**src/rtl/dff_bank_arbiter_pkg.sv**
```systemverilog
// Shared types and default sizing for the register-bank arbiter.
package dff_bank_arbiter_pkg;

  localparam int unsigned NREQ_DEF  = 4;
  localparam int unsigned WIDTH_DEF = 8;

  typedef enum logic [1:0] {
    IDLE  = 2'd0,
    WRITE = 2'd1,
    ACK   = 2'd2
  } state_t;

endpackage

```
**src/rtl/dff_bank_arbiter_rr_pick.sv**
```systemverilog
// Round-robin selector: first asserted req at or after ptr, wrapping NREQ-1 -> 0.
module rr_pick #(
  parameter int unsigned NREQ = 4,
  parameter int unsigned IW   = $clog2(NREQ)
) (
  input  logic [NREQ-1:0] req,
  input  logic [IW-1:0]   ptr,
  output logic [NREQ-1:0] win_oh,
  output logic [IW-1:0]   win_idx
);

  logic [IW:0] pos;
  logic        found;

  always_comb begin
    win_oh  = '0;
    win_idx = '0;
    found   = 1'b0;
    pos     = '0;
    for (int unsigned i = 0; i < NREQ; i++) begin
      pos = {1'b0, ptr} + (IW+1)'(i);
      if (pos >= (IW+1)'(NREQ)) pos = pos - (IW+1)'(NREQ);
      if (!found && req[IW'(pos)]) begin
        found               = 1'b1;
        win_idx             = IW'(pos);
        win_oh[IW'(pos)]    = 1'b1;
      end
    end
  end

endmodule

```
**src/rtl/dff_bank_arbiter.sv**
```systemverilog
// Arbitrates NREQ requesters onto one external WIDTH-bit register bank:
// IDLE -> WRITE (one cycle, reg_en) -> ACK (one cycle, ack pulse) -> IDLE.
module dff_bank_arbiter
  import dff_bank_arbiter_pkg::*;
#(
  parameter int unsigned NREQ  = NREQ_DEF,
  parameter int unsigned WIDTH = WIDTH_DEF
) (
  input  logic                       clk,
  input  logic                       rst,
  input  logic [NREQ-1:0]            req,
  input  logic [NREQ-1:0][WIDTH-1:0] wdata,
  output logic [NREQ-1:0]            gnt,
  output logic [NREQ-1:0]            ack,
  output logic                       reg_en,
  output logic [WIDTH-1:0]           reg_d,
  output logic [$clog2(NREQ)-1:0]    owner,
  output logic                       busy
);

  localparam int unsigned IW = $clog2(NREQ);

  state_t          state;
  logic [IW-1:0]   ptr;
  logic [IW-1:0]   win;
  logic [NREQ-1:0] pick_oh;
  logic [IW-1:0]   pick_idx;

  rr_pick #(
    .NREQ (NREQ),
    .IW   (IW)
  ) u_rr_pick (
    .req     (req),
    .ptr     (ptr),
    .win_oh  (pick_oh),
    .win_idx (pick_idx)
  );

  // Data is captured at grant so a winner may drop req early without corrupting the write.
  always_ff @(posedge clk or negedge rst) begin
    if (!rst) begin
      state  <= IDLE;
      ptr    <= '0;
      win    <= '0;
      owner  <= '0;
      reg_d  <= '0;
      gnt    <= '0;
      ack    <= '0;
      reg_en <= 1'b0;
      busy   <= 1'b0;
    end else begin
      case (state)
        IDLE: begin
          if (|req) begin
            gnt    <= pick_oh;
            win    <= pick_idx;
            reg_d  <= wdata[pick_idx];
            reg_en <= 1'b1;
            busy   <= 1'b1;
            state  <= WRITE;
          end
        end
        WRITE: begin
          gnt    <= '0;
          reg_en <= 1'b0;
          ack    <= gnt;
          owner  <= win;
          ptr    <= (win == IW'(NREQ - 1)) ? '0 : win + IW'(1);
          state  <= ACK;
        end
        ACK: begin
          ack   <= '0;
          busy  <= 1'b0;
          state <= IDLE;
        end
        default: begin
          gnt    <= '0;
          ack    <= '0;
          reg_en <= 1'b0;
          busy   <= 1'b0;
          state  <= IDLE;
        end
      endcase
    end
  end

endmodule

```
**config.mk**
```make
export PLATFORM = ihp-sg13g2
export DESIGN_NAME = dff_bank_arbiter
export DESIGN_NICKNAME = d
export VERILOG_FILES = /design/src/rtl/dff_bank_arbiter_pkg.sv /design/src/rtl/dff_bank_arbiter_rr_pick.sv /design/src/rtl/dff_bank_arbiter.sv
export SDC_FILE = /design/constraint.sdc
export NUM_CORES = 1
export LEC_CHECK = 0
export BUFFER_PORTS_ARGS = -buffer_cell sg13g2_buf_2
export CAP_MARGIN = 15
export CORE_AREA = 35 35 108 111
export CTS_CLUSTER_SIZE = 7
export DETAILED_ROUTE_END_ITERATION = 8
export DIE_AREA = 0 0 143 146
export GPL_ROUTABILITY_DRIVEN = 0
export MAX_ROUTING_LAYER = Metal4
export PLACE_DENSITY = 0.95
export SYNTH_ARGS = -nofsm -noshare
export SYNTH_HDL_FRONTEND = slang
export SYNTH_SLANG_ARGS = --single-unit
export TNS_END_PERCENT = 10
```
**constraint.sdc**
```tcl
create_clock -name clk -period 2.9 [get_ports clk]
set_clock_uncertainty 0.1 [all_clocks]
set_input_delay 0.58 -clock clk [delete_from_list [all_inputs] [get_ports clk]]
set_output_delay 0.58 -clock clk [all_outputs]
set_load 0.01 [all_outputs]
```
---- Word-level counts from Yosys, hierarchy flattened ----
Cells that the tools add are included.
W data, S select, Z words.
storage, ports and cells
  RAM bits ................................ 0
  word-level logic and storage cells ...... 96
  bits in registers ....................... 26
  memories ................................ 0
  ROM bits ................................ 0
  latch bits .............................. 0
  output and inout bits ................... 20
cells by class
  shifts and indexed selects .............. 0
  mux-type cells .......................... 42
  add/subtract/negate cells ............... 8
  eq/ne operators ......................... 4
  div/mod/pow operators ................... 0
  reduce and logical (&&, ||, !) cells .... 15
  $lt $le $gt $ge ......................... 13
  $mul .................................... 0
  bitwise logic cells ..................... 5
operators by type and width
  kind                   count
  $mux W2                10
  $mux W4                5
  $bmux W8 S2            1
  $pmux W4 S2            2
  $lt A2 B3 Y1 const B   5
  $mux W1                12
  $or A4 B4 Y4           3
  $ge A3 B3 Y1 const B   3
  $bmux W1 S2            4
  $demux W1 S2           4
  $ge A2 B1 Y1 const B   4
  $mux W8                1
  $sub A2 B1 Y2 const B  4
  $logic_and A1 B1 Y1    7
  $add A2 B2 Y3 const B  2
  $reduce_and A2 Y1      3
  $eq A2 B2 Y1 const B   2
  $pmux W1 S2            2
  $pmux W2 S2            1
  $reduce_or A4 Y1       1
  $add A2 B1 Y3 const B  1
  $ge A2 B3 Y1 const B   1
  $logic_not A1 Y1       3
  $add A2 B1 Y2 const B  1
  4 further kinds        5

---- Longest topological paths before layout ----
Gate-level depths: netlist (run 1).
  word-level depth ........................ 16
  gate-level depth with buffers ........... 9
  gate-level depth less buffers ........... 6

---- Modules after synthesis ----
Synthesis (run 1) repeated with hierarchy kept, for this count alone.
unflattened totals
  cell total of the unflattened synthesis .. 123
  area, all modules ....................... 2,523.8 sq um
by module, submodules not included
  module            area each (sq um)  cells each  instances  seq. area each (sq um)
  dff_bank_arbiter  2,215.4            89          1          1,273.7
  rr_pick           308.4              34          1          0.0

---- Worst setup path after synthesis (run 1) ----
No wires, ideal clock.
  path type ............................... input-to-reg
  start ................................... in req[3]
  end ..................................... reg reg_d[0]
  required time ........................... 2.659 ns
  path slack .............................. 1.403 ns
  stages .................................. 9
  data arrival time ....................... 1.256 ns
  path buffers ............................ 3
  setup time .............................. 0.141 ns
  cell sequence ........................... buf_8 -> nor4_2 -> or3_1 -> buf_8 -> inv_4 -> nand3_1 -> buf_8 -> a221oi_1 -> a221oi_1
between the ends
  cells in the longest elaborated chain, start to end .. 14
  elaborated cells on any way between the ends .. 25
RTL lines
  what                           RTL line                        text
  start: declaration             dff_bank_arbiter.sv:11          input logic [NREQ-1:0] req,
  $bmux W1 S2                    dff_bank_arbiter_rr_pick.sv:23  if (!found && req[IW'(pos)]) begin
  $mux W1 (implied by the code)  dff_bank_arbiter_rr_pick.sv:23
  $mux W1                        dff_bank_arbiter_rr_pick.sv:23
  $logic_not A1 Y1               dff_bank_arbiter_rr_pick.sv:23
  $logic_and A1 B1 Y1            dff_bank_arbiter_rr_pick.sv:23
  $mux W1                        dff_bank_arbiter_rr_pick.sv:23
  $logic_not A1 Y1               dff_bank_arbiter_rr_pick.sv:23
  $logic_and A1 B1 Y1            dff_bank_arbiter_rr_pick.sv:23
  $mux W1                        dff_bank_arbiter_rr_pick.sv:23
  $logic_not A1 Y1               dff_bank_arbiter_rr_pick.sv:23
  $logic_and A1 B1 Y1            dff_bank_arbiter_rr_pick.sv:23
  $mux W2                        dff_bank_arbiter_rr_pick.sv:23
  $bmux W8 S2                    dff_bank_arbiter.sv:57          reg_d <= wdata[pick_idx];
  $mux W8 (implied by the code)  dff_bank_arbiter.sv:57
  end signal: assignment         dff_bank_arbiter.sv:57
  end: declaration               dff_bank_arbiter.sv:16          output logic [WIDTH-1:0] reg_d,
Parallel ways exist; a longest one is shown, timed or not. The select of a mux whose other input is x is not followed.
A chain may end at the register's enable or synchronous reset.

---- Worst setup path in the final report (run 1) ----
  start ................................... in req[2]
  end ..................................... reg reg_d[6]
Same word-level chain as after synthesis.

==> results.toml, run 1 <==
[setup_path]
startpoint_type = "primary input"
worstRegToRegCells = 8
critPathKind = "primary input to flop"
arrival_ns = 1.81
rrSetupSlack_ns = 1.20
cp_data_required_time_ns = 2.85
critPathMaxFanout = 7
r2r-end = "reg_d[7]$_DFFE_PN0P_"
r2r_start = "ptr[0]$_DFFE_PN0P_"
end_kind = "flop"

[synthesis]
synth_cells = 166
synth_seq_cells = 26
syn_avg_cell_area_um2 = 16.9
synth-compound-area-share = 0.208
ys_seq_area_frac = 0.453
yosys_warnings = 1
ys.flop_type = "dfrbpq_1"
yosys.area_share.xor_xnor = 0.00517
synth_fp_nets = 204
synth.area.mux_share = 0.0129
synth_comb_area_leader = "compound AO/OA/AOI/OAI gates"
ys_types = 27
synth_area_um2 = 2810
synthSimpleGateAreaFrac = 0.176

[grt]
grt_max_degree = 9
track_usage = 0.0589
grt-ovfl-total = 0
grt_antenna_before_repair = 0
first_global_vias = 1364
grt_pass1_wl_mm = 9.53

[floorplanning]
core_um2 = 5240
io_pins = 58
rows = 19
dieArea_um2 = 20900
initial_utilization = 0.536
die_w_um = 143
chipHeight_um = 146
nWellTaps = 0

[finish]
nNetsFinal = 270
regArea_um2 = 1270
final_common_cell = "buf_2"
nFillCells = 292
final_cell_mix = "buf_2, dfrbpq_1, and2_1, a221oi_1, buf_1"
multi_input_area_um2 = 1130
postLayoutCellArea_um2 = 3220
drive_above_1_share = 0.289
num_antenna_cells = 0
area_growth_pct = 14.7
final_util = 0.615

[route]
ant_nets = 0
dr.first_iter.drc_count = 110
drtPass1Iterations = 4
wire_per_inst_um = 28.6
wl_mm = 6.63
routed_via_density = 6.12
drc_errors = 0
via_count = 1419

[power]
peakVddDrop_uv = 4470
power_mw = 1.41
leakagePower_nw = 142
power_density_nw_per_um2 = 436

[placement]
portBuffers = 57
placed_area_um2 = 3140
hpwlAfterDp_mm = 5.69

[min_path]
min_from = "busy$_DFFE_PN0P_"
min_to = "busy$_DFFE_PN0P_"
min_path_cells = 2
worst_hold_path_type = "flop to flop"

[clocking]
cts_setup_buffers = 0
h-tree-depth = 2
cts-root-buf = "buf_4"
cts_tree = "built"
clk_pin_slew_ns = 0.04
max-clock-path-buffers = 2
clock_latency_ns = 0.19
ctsResizeCount = 0
cts_buffers = 5
cts_hold_buf = 0
clkSinkCount = 26

[sta]
hold_viol = 0
worstMarginPinSlew_ns = 0.323
drv_slew = 0
setup_viol = 0
period_minus_slack_ns = 1.86
max_freq_mhz = 539
drv_fanout = 0
min_period_over_period = 0.640
rsz0062_at_grt = "false"
fin_tns_setup_ns = 0
slew_headroom = 0.871

[run]
drv_cap = 0

[status]
status = "completed"
-- worst max-delay path by stage --
stage                       from              endpoint  slack (ns)  depth (start not counted)
after floorplan           req[3]  reg_d[0]$_DFFE_PN0P_        1.40                          9
after global placement    req[2]  reg_d[6]$_DFFE_PN0P_        0.90                          8
after detailed placement  req[3]  reg_d[7]$_DFFE_PN0P_        0.87                         10
after CTS                 req[3]  reg_d[7]$_DFFE_PN0P_        1.07                         10
after global routing      req[2]  reg_d[6]$_DFFE_PN0P_        0.93                          8
final                     req[2]  reg_d[6]$_DFFE_PN0P_        1.04                          8
-- worst max-delay path, stage by stage --
cell and delay, ns:
buf_2 0.08, buf_1 0.14, nand3_1 0.22, nand3_1 0.19, buf_1 0.17, buf_1 0.19, a22oi_1 0.11, a221oi_1 0.14
-- metrics by stage --
stage,std cells,hold WS (ns),setup WS [ns]
5_1_grt,232,0.220,0.931
2_1_floorplan,166,0.183,1.40
3_5_place_dp,225,0.184,0.868
6_report,232,0.193,1.04
3_3_place_gp,225,0.180,0.899
4_1_cts,232,0.198,1.07
-- cell usage after synthesis (5+ instances only) --
| cell | number | share of area |
|---|---|---|
| a21oi_1 | 14 | 0.045 |
| a221oi_1 | 17 | 0.088 |
| a22oi_1 | 9 | 0.035 |
| and2_1 | 19 | 0.061 |
| buf_8 | 7 | 0.059 |
| dfrbpq_1 | 26 | 0.45 |
| inv_1 | 12 | 0.023 |
| nand2_1 | 11 | 0.028 |
| nand2b_1 | 6 | 0.019 |
| nand3_1 | 5 | 0.016 |
| nor2b_1 | 5 | 0.016 |
| o21ai_1 | 11 | 0.036 |
-- registers in the layout, indices dropped and copies added (netlist names) --
name	flops
ack	4
busy	1
gnt	4
owner	2
ptr	2
reg_d	8
reg_en	1
state	2
win	2
-- layer usage --
layer / wire length [um] / global-route usage / vias up
Metal5: 0 / - / -
Metal4: 289 / 0.00169 / 0
Metal3: 2370 / 0.0548 / 58
Metal2: 3980 / 0.121 / 620
Metal1: - / - / 741
-- where the power goes --
part	internal [mW]	switching [mW]	total (mW)
registers	0.700	0.0650	0.765
clock network	0.0657	0.0710	0.137
logic	0.224	0.279	0.503
total	0.990	0.415	1.41
-- kinds of logic after synthesis --
| logic type | Yosys count |
|---|---|
| xor+xnor | 1 |
| simple gates | 55 |
| compound gates | 52 |
| flops | 26 |
| buf+inv | 30 |
| mux | 2 |
-- final cells by class --
cell class,instances,share of cell area
Inverter,15,0.0293
Sequential cell,26,0.395
Clock buffer,5,0.0225
Clock inverter,2,0.00338
Timing Repair Buffer,74,0.199
Multi-Input combinational cell,110,0.351
Note: power is estimated with default switching activity, not from simulation.
==> run 2, diff against run 1 <==
- ABC_AREA: default -> 1
- CORE_AREA: 35 35 108 111 -> 35 35 118 121
- DIE_AREA: 0 0 143 146 -> 0 0 153 156
- PLACE_DENSITY: 0.95 -> 0.87
- clock period: 2.9 -> 1.55 ns (I/O delays scaled with it)
==> results.toml, run 2 <==
[status]
status = "completed"

[finish]
nNetsFinal = 380
final_cell_mix = "buf_2, nand2_1, inv_1, nand3_1, dfrbpq_1"
nFillCells = 405
max_flop_register = "reg_d"
final_common_cell = "buf_2"
num_antenna_cells = 0
top_regs = "reg_d: 8 flops, ack: 4 flops, gnt: 4 flops"
drive_above_1_share = 0.298
largest_register_ffs = 8
area_growth_pct = 24.1

[synthesis]
ys_types = 22
synth_seq_cells = 26
yosysMostFrequentCell = "nand2_1"
synth_cells = 256
ys.flop_type = "dfrbpq_1"
synth_area_um2 = 3190
yosys_warnings = 1
ys_top_cells_by_count = "nand2_1, nand3_1, inv_1, dfrbpq_1, nand2_2"
yosysTopAreaCell = "dfrbpq_1"
synth_area_leaders = "dfrbpq_1, nand2_1, nand3_1"
synth_fp_nets = 294
synth_top_area_share = 0.400
ys_seq_area_frac = 0.400
syn_avg_cell_area_um2 = 12.5

[grt]
grtUsagemetal3 = 0.0732
gr-usage-metal2 = 0.0951
grt_use_metal4 = 0
grt_antenna_before_repair = 0
first_global_vias = 1792
grt_pass1_wl_mm = 11.3
track_usage = 0.0576
grt-ovfl-total = 0
grt_max_degree = 9
top_usage_layer = "Metal2"

[sta]
worstMarginPinSlew_ns = 0.192
drv_slew = 0
max_freq_mhz = 676
slew_headroom = 0.923
fin_tns_setup_ns = 0
min_period_over_period = 0.954
setup_viol = 0
rsz0062_at_grt = "true"
drv_fanout = 0
hold_viol = 0
period_minus_slack_ns = 1.48

[floorplanning]
chipHeight_um = 156
initial_utilization = 0.464
io_pins = 58
nWellTaps = 0
core_um2 = 6870
die_w_um = 153
dieArea_um2 = 23900
rows = 22

[route]
dr_wl_metal3_mm = 3.76
wl_metal2_mm = 3.67
dr_wl_metal4_um = 291
wire_per_inst_um = 22.6
routed_via_density = 5.46
via_count = 1867
drtPass1Iterations = 4
dr.first_iter.drc_count = 103
ant_nets = 0
drc_errors = 0
wl_mm = 7.71

[clocking]
clkSinkCount = 26
clock_latency_ns = 0.19
clk_pin_slew_ns = 0.05
cts-root-buf = "buf_4"
cts_buffers = 5
h-tree-depth = 2
cts_hold_buf = 0
cts_tree = "built"
max-clock-path-buffers = 2

[setup_path]
r2r-end = "reg_d[2]$_DFFE_PN0P_"
end_kind = "flop"
rrSetupSlack_ns = 0.07
path_cells = "buf_2 > nor2_2 > inv_1 > nand2_1 > nand2_2 > nor2_2 > nand2_2 > nand3_1 > buf_2 > buf_4 > nand3_1 > nand3_1 > nand2_1 > nand2_1 > nand2_1"
critPathKind = "flop to flop"
worstRegToRegCells = 15
cp_data_required_time_ns = 1.53
critPathSlowestCell = "dfrbpq_2"
cp-startpoint = "ptr[0]$_DFFE_PN0P_"
slowest_delay_ns = 0.23
critPathMaxFanout = 8
startpoint_type = "flop"
crit_path_frequent_cell = "nand2_1"
r2r_start = "ptr[0]$_DFFE_PN0P_"
arrival_ns = 1.46

[min_path]
min_from = "state[0]$_DFFE_PN0P_"
worst_hold_path_type = "flop to flop"
min_path_cells = 1
min_to = "reg_en$_DFFE_PN0P_"

[placement]
portBuffers = 57
hpwlAfterDp_mm = 6.42

[run]
drv_cap = 0
run 2: changes by cell type in the layout (fill, tap and decap cells not counted), sizes merged, moves of 3 or more:
cell and change:
nand3 +43, nor2 +14, a221oi -17, a22oi -8, nand2 +66, nor2b -5, inv +33, nand2b +3
buf +13, and2 -19, a21oi -10
run 2: area by class of cell:
class | instances | area [um2] | area share
repair buffers | 87 | 789 | 0.199
multi-input cells | 174 | 1540 | 0.390
flip-flops and latches | 26 | 1280 | 0.323
inverters | 48 | 265 | 0.0669
clock buffers | 5 | 72.6 | 0.0183
clock inverters | 2 | 10.9 | 0.00275
run 2: logic make-up (layout without fill, tap and decap cells):
group / count (synthesis) / count (layout) / synth area share
flops: 26 / 26 / 0.400
xor+xnor: 2 / 2 / 0.00911
buf+inv: 56 / 142 / 0.125
simple gates: 154 / 154 / 0.410
mux: 1 / 1 / 0.00569
compound gates: 17 / 17 / 0.0512
run 2: routing by layer:
layer / share of wire / vias to the layer above
Metal4: 0.038 / 0
Metal3: 0.49 / 49
Metal1: - / 984
Metal5: 0 / -
Metal2: 0.48 / 834
run 2: metrics by stage:
stage / cells / hold WS, ns / utilization / worst slack [ns] / cell area (um2)
after floorplan: 256 / 0.163 / - / 0.0930 / 3190
after global placement: 331 / 0.171 / 0.550 / 0.00756 / 3780
after detailed placement: 331 / 0.176 / 0.550 / -0.0386 / 3780
after CTS: 338 / 0.189 / 0.563 / 0.0292 / 3860
after global routing: 342 / 0.199 / 0.576 / -0.0523 / 3960
final: 342 / 0.187 / 0.576 / 0.0712 / 3960
run 2: how the worst max path moves through the flow:
stage                                       to  slack [ns]  depth (start not counted)
after floorplan           reg_d[6]$_DFFE_PN0P_        0.09                         15
after global placement    reg_d[4]$_DFFE_PN0P_       0.008                         15
after detailed placement  reg_d[2]$_DFFE_PN0P_       -0.04                         15
after CTS                 reg_d[2]$_DFFE_PN0P_        0.03                         14
after global routing      reg_d[7]$_DFFE_PN0P_       -0.05                         15
final                     reg_d[2]$_DFFE_PN0P_        0.07                         15
run 2: timing repair:
action,CTS,global route
endpoints found under the setup margin,8,9
gates cloned,0,0
resized for setup,1,17
setup buffers,0,4
endpoints found under the hold margin,0,0
pin swaps,0,2
run 2: worst max-delay path, delay by kind of cell, from the launching register on:
kind                   cells  cell delay, ns
AND/OR/NAND/NOR           11            0.66
flip-flops                 1            0.23
buffers and inverters      4            0.36
Power of run 2 is left out: the tool's default activity adds up to more than one toggle a clock period on the data nets, which glitch-free logic cannot reach.
==> run 3, diff against run 2 <==
- BUFFER_PORTS_ARGS: -buffer_cell sg13g2_buf_2 -> -buffer_cell sg13g2_buf_4
==> results.toml, run 3 (synthesis results as in run 2) <==
[clocking]
cts_tree = "built"
cts-root-buf = "buf_4"
max-clock-path-buffers = 2
clk_pin_slew_ns = 0.05
clock_latency_ns = 0.19
h-tree-depth = 2
clkSinkCount = 26
cts_buffers = 5

[route]
routed_via_density = 5.46
drc_errors = 0
ant_nets = 0
drtPass1Iterations = 4
wire_per_inst_um = 23.4
via_count = 1916
dr.first_iter.drc_count = 79
wl_mm = 8.22

[floorplanning]
chipHeight_um = 156
die_w_um = 153
core_um2 = 6870
rows = 22
nWellTaps = 0
initial_utilization = 0.464
io_pins = 58
dieArea_um2 = 23900

[placement]
portBuffers = 57
hpwlAfterDp_mm = 6.93
place_inst = 338

[finish]
final_common_cell = "buf_4"
final_cells = 351
area_growth_pct = 39.2
final_cell_mix = "buf_4, nand2_1, nand3_1, inv_1, buf_1"
num_antenna_cells = 0
max_flop_register = "reg_d"
nNetsFinal = 389
top_regs = "reg_d: 8 flops, ack: 4 flops, gnt: 4 flops"
largest_register_ffs = 8
drive_above_1_share = 0.336

[setup_path]
rrSetupSlack_ns = 0.01
cp_data_required_time_ns = 1.53
arrival_ns = 1.52
critPathMaxFanout = 7
end_kind = "flop"
startpoint_type = "flop"
critPathKind = "flop to flop"

[grt]
track_usage = 0.0621
grt_antenna_before_repair = 0
grt_pass1_wl_mm = 12.3
first_global_vias = 1892
grt-ovfl-total = 0
grt_max_degree = 9

[sta]
setup_viol = 0
worstMarginPinSlew_ns = 0.187
period_minus_slack_ns = 1.54
max_freq_mhz = 649
fin_tns_setup_ns = 0
min_period_over_period = 0.994
rsz0062_at_grt = "true"
drv_fanout = 0
hold_viol = 0
slew_headroom = 0.926
drv_slew = 0
finalHoldWorstSlack_ns = 0.187

[run]
drv_cap = 0

[min_path]
worst_hold_path_type = "flop to flop"

[status]
status = "completed"
-- run 3: cell type report --
cell class | instances | area (um2)
Inverter | 48 | 281
Clock buffer | 5 | 72.6
Timing Repair Buffer | 96 | 1220
Clock inverter | 2 | 10.9
Fill cell | 364 | 2430
Multi-Input combinational cell | 174 | 1580
Sequential cell | 26 | 1280
-- run 3: critical path, stage by stage (launching register included) --
cell and delay, ns:
dfrbpq_2 0.23, buf_8 0.11, inv_8 0.03, nand2_2 0.03, nand2_2 0.06, nand2_2 0.06
inv_2 0.04, nor2_2 0.09, nand2_2 0.08, nand3_1 0.10, nand2_2 0.14, buf_8 0.12
nand2b_1 0.04, nand3_1 0.08, nand2_1 0.06, nand2_2 0.05, nand2_2 0.03
-- run 3: metal layers --
layer | routed length, um | up-vias | global-route usage | part of all wire
Metal2 | 3960 | 825 | 0.105 | 0.48
Metal5 | 0 | - | - | 0
Metal3 | 3830 | 82 | 0.0770 | 0.47
Metal4 | 429 | 0 | 0 | 0.052
Metal1 | - | 1009 | - | -
-- run 3: what timing repair did --
| action | CTS | global route |
|---|---|---|
| hold buffers | 0 | 0 |
| pin swaps | 0 | 18 |
| gates resized for setup | 2 | 29 |
| endpoints found under the hold margin | 0 | 0 |
| setup endpoints to repair | 8 | 8 |
| setup buffers | 1 | 5 |
-- run 3: metrics by stage --
step                instance area (um2)   util  worst slack, ns
floorplan                          3190      -           0.0930
global placement                   4190  0.611          -0.0387
detailed placement                 4190  0.611          -0.0796
CTS                                4290  0.625         -0.00174
global route                       4440  0.646          -0.0889
finish                             4440  0.646          0.00956
-- run 3: path summary, 6_finish.rpt --
kind / startpoint / cells after the start / endpoint
min in group asynchronous: rst / 1 / ack[1]$_DFFE_PN0N_
setup reg to reg: ptr[0]$_DFFE_PN0P_ / 16 / reg_d[7]$_DFFE_PN0P_
hold reg to reg: state[0]$_DFFE_PN0P_ / 1 / reg_en$_DFFE_PN0P_
setup / recovery: ptr[0]$_DFFE_PN0P_ / 16 / reg_d[7]$_DFFE_PN0P_
hold / removal: state[0]$_DFFE_PN0P_ / 1 / reg_en$_DFFE_PN0P_
max in group asynchronous: rst / 2 / owner[0]$_DFFE_PN0P_
Power of run 3 is left out for the same reason.
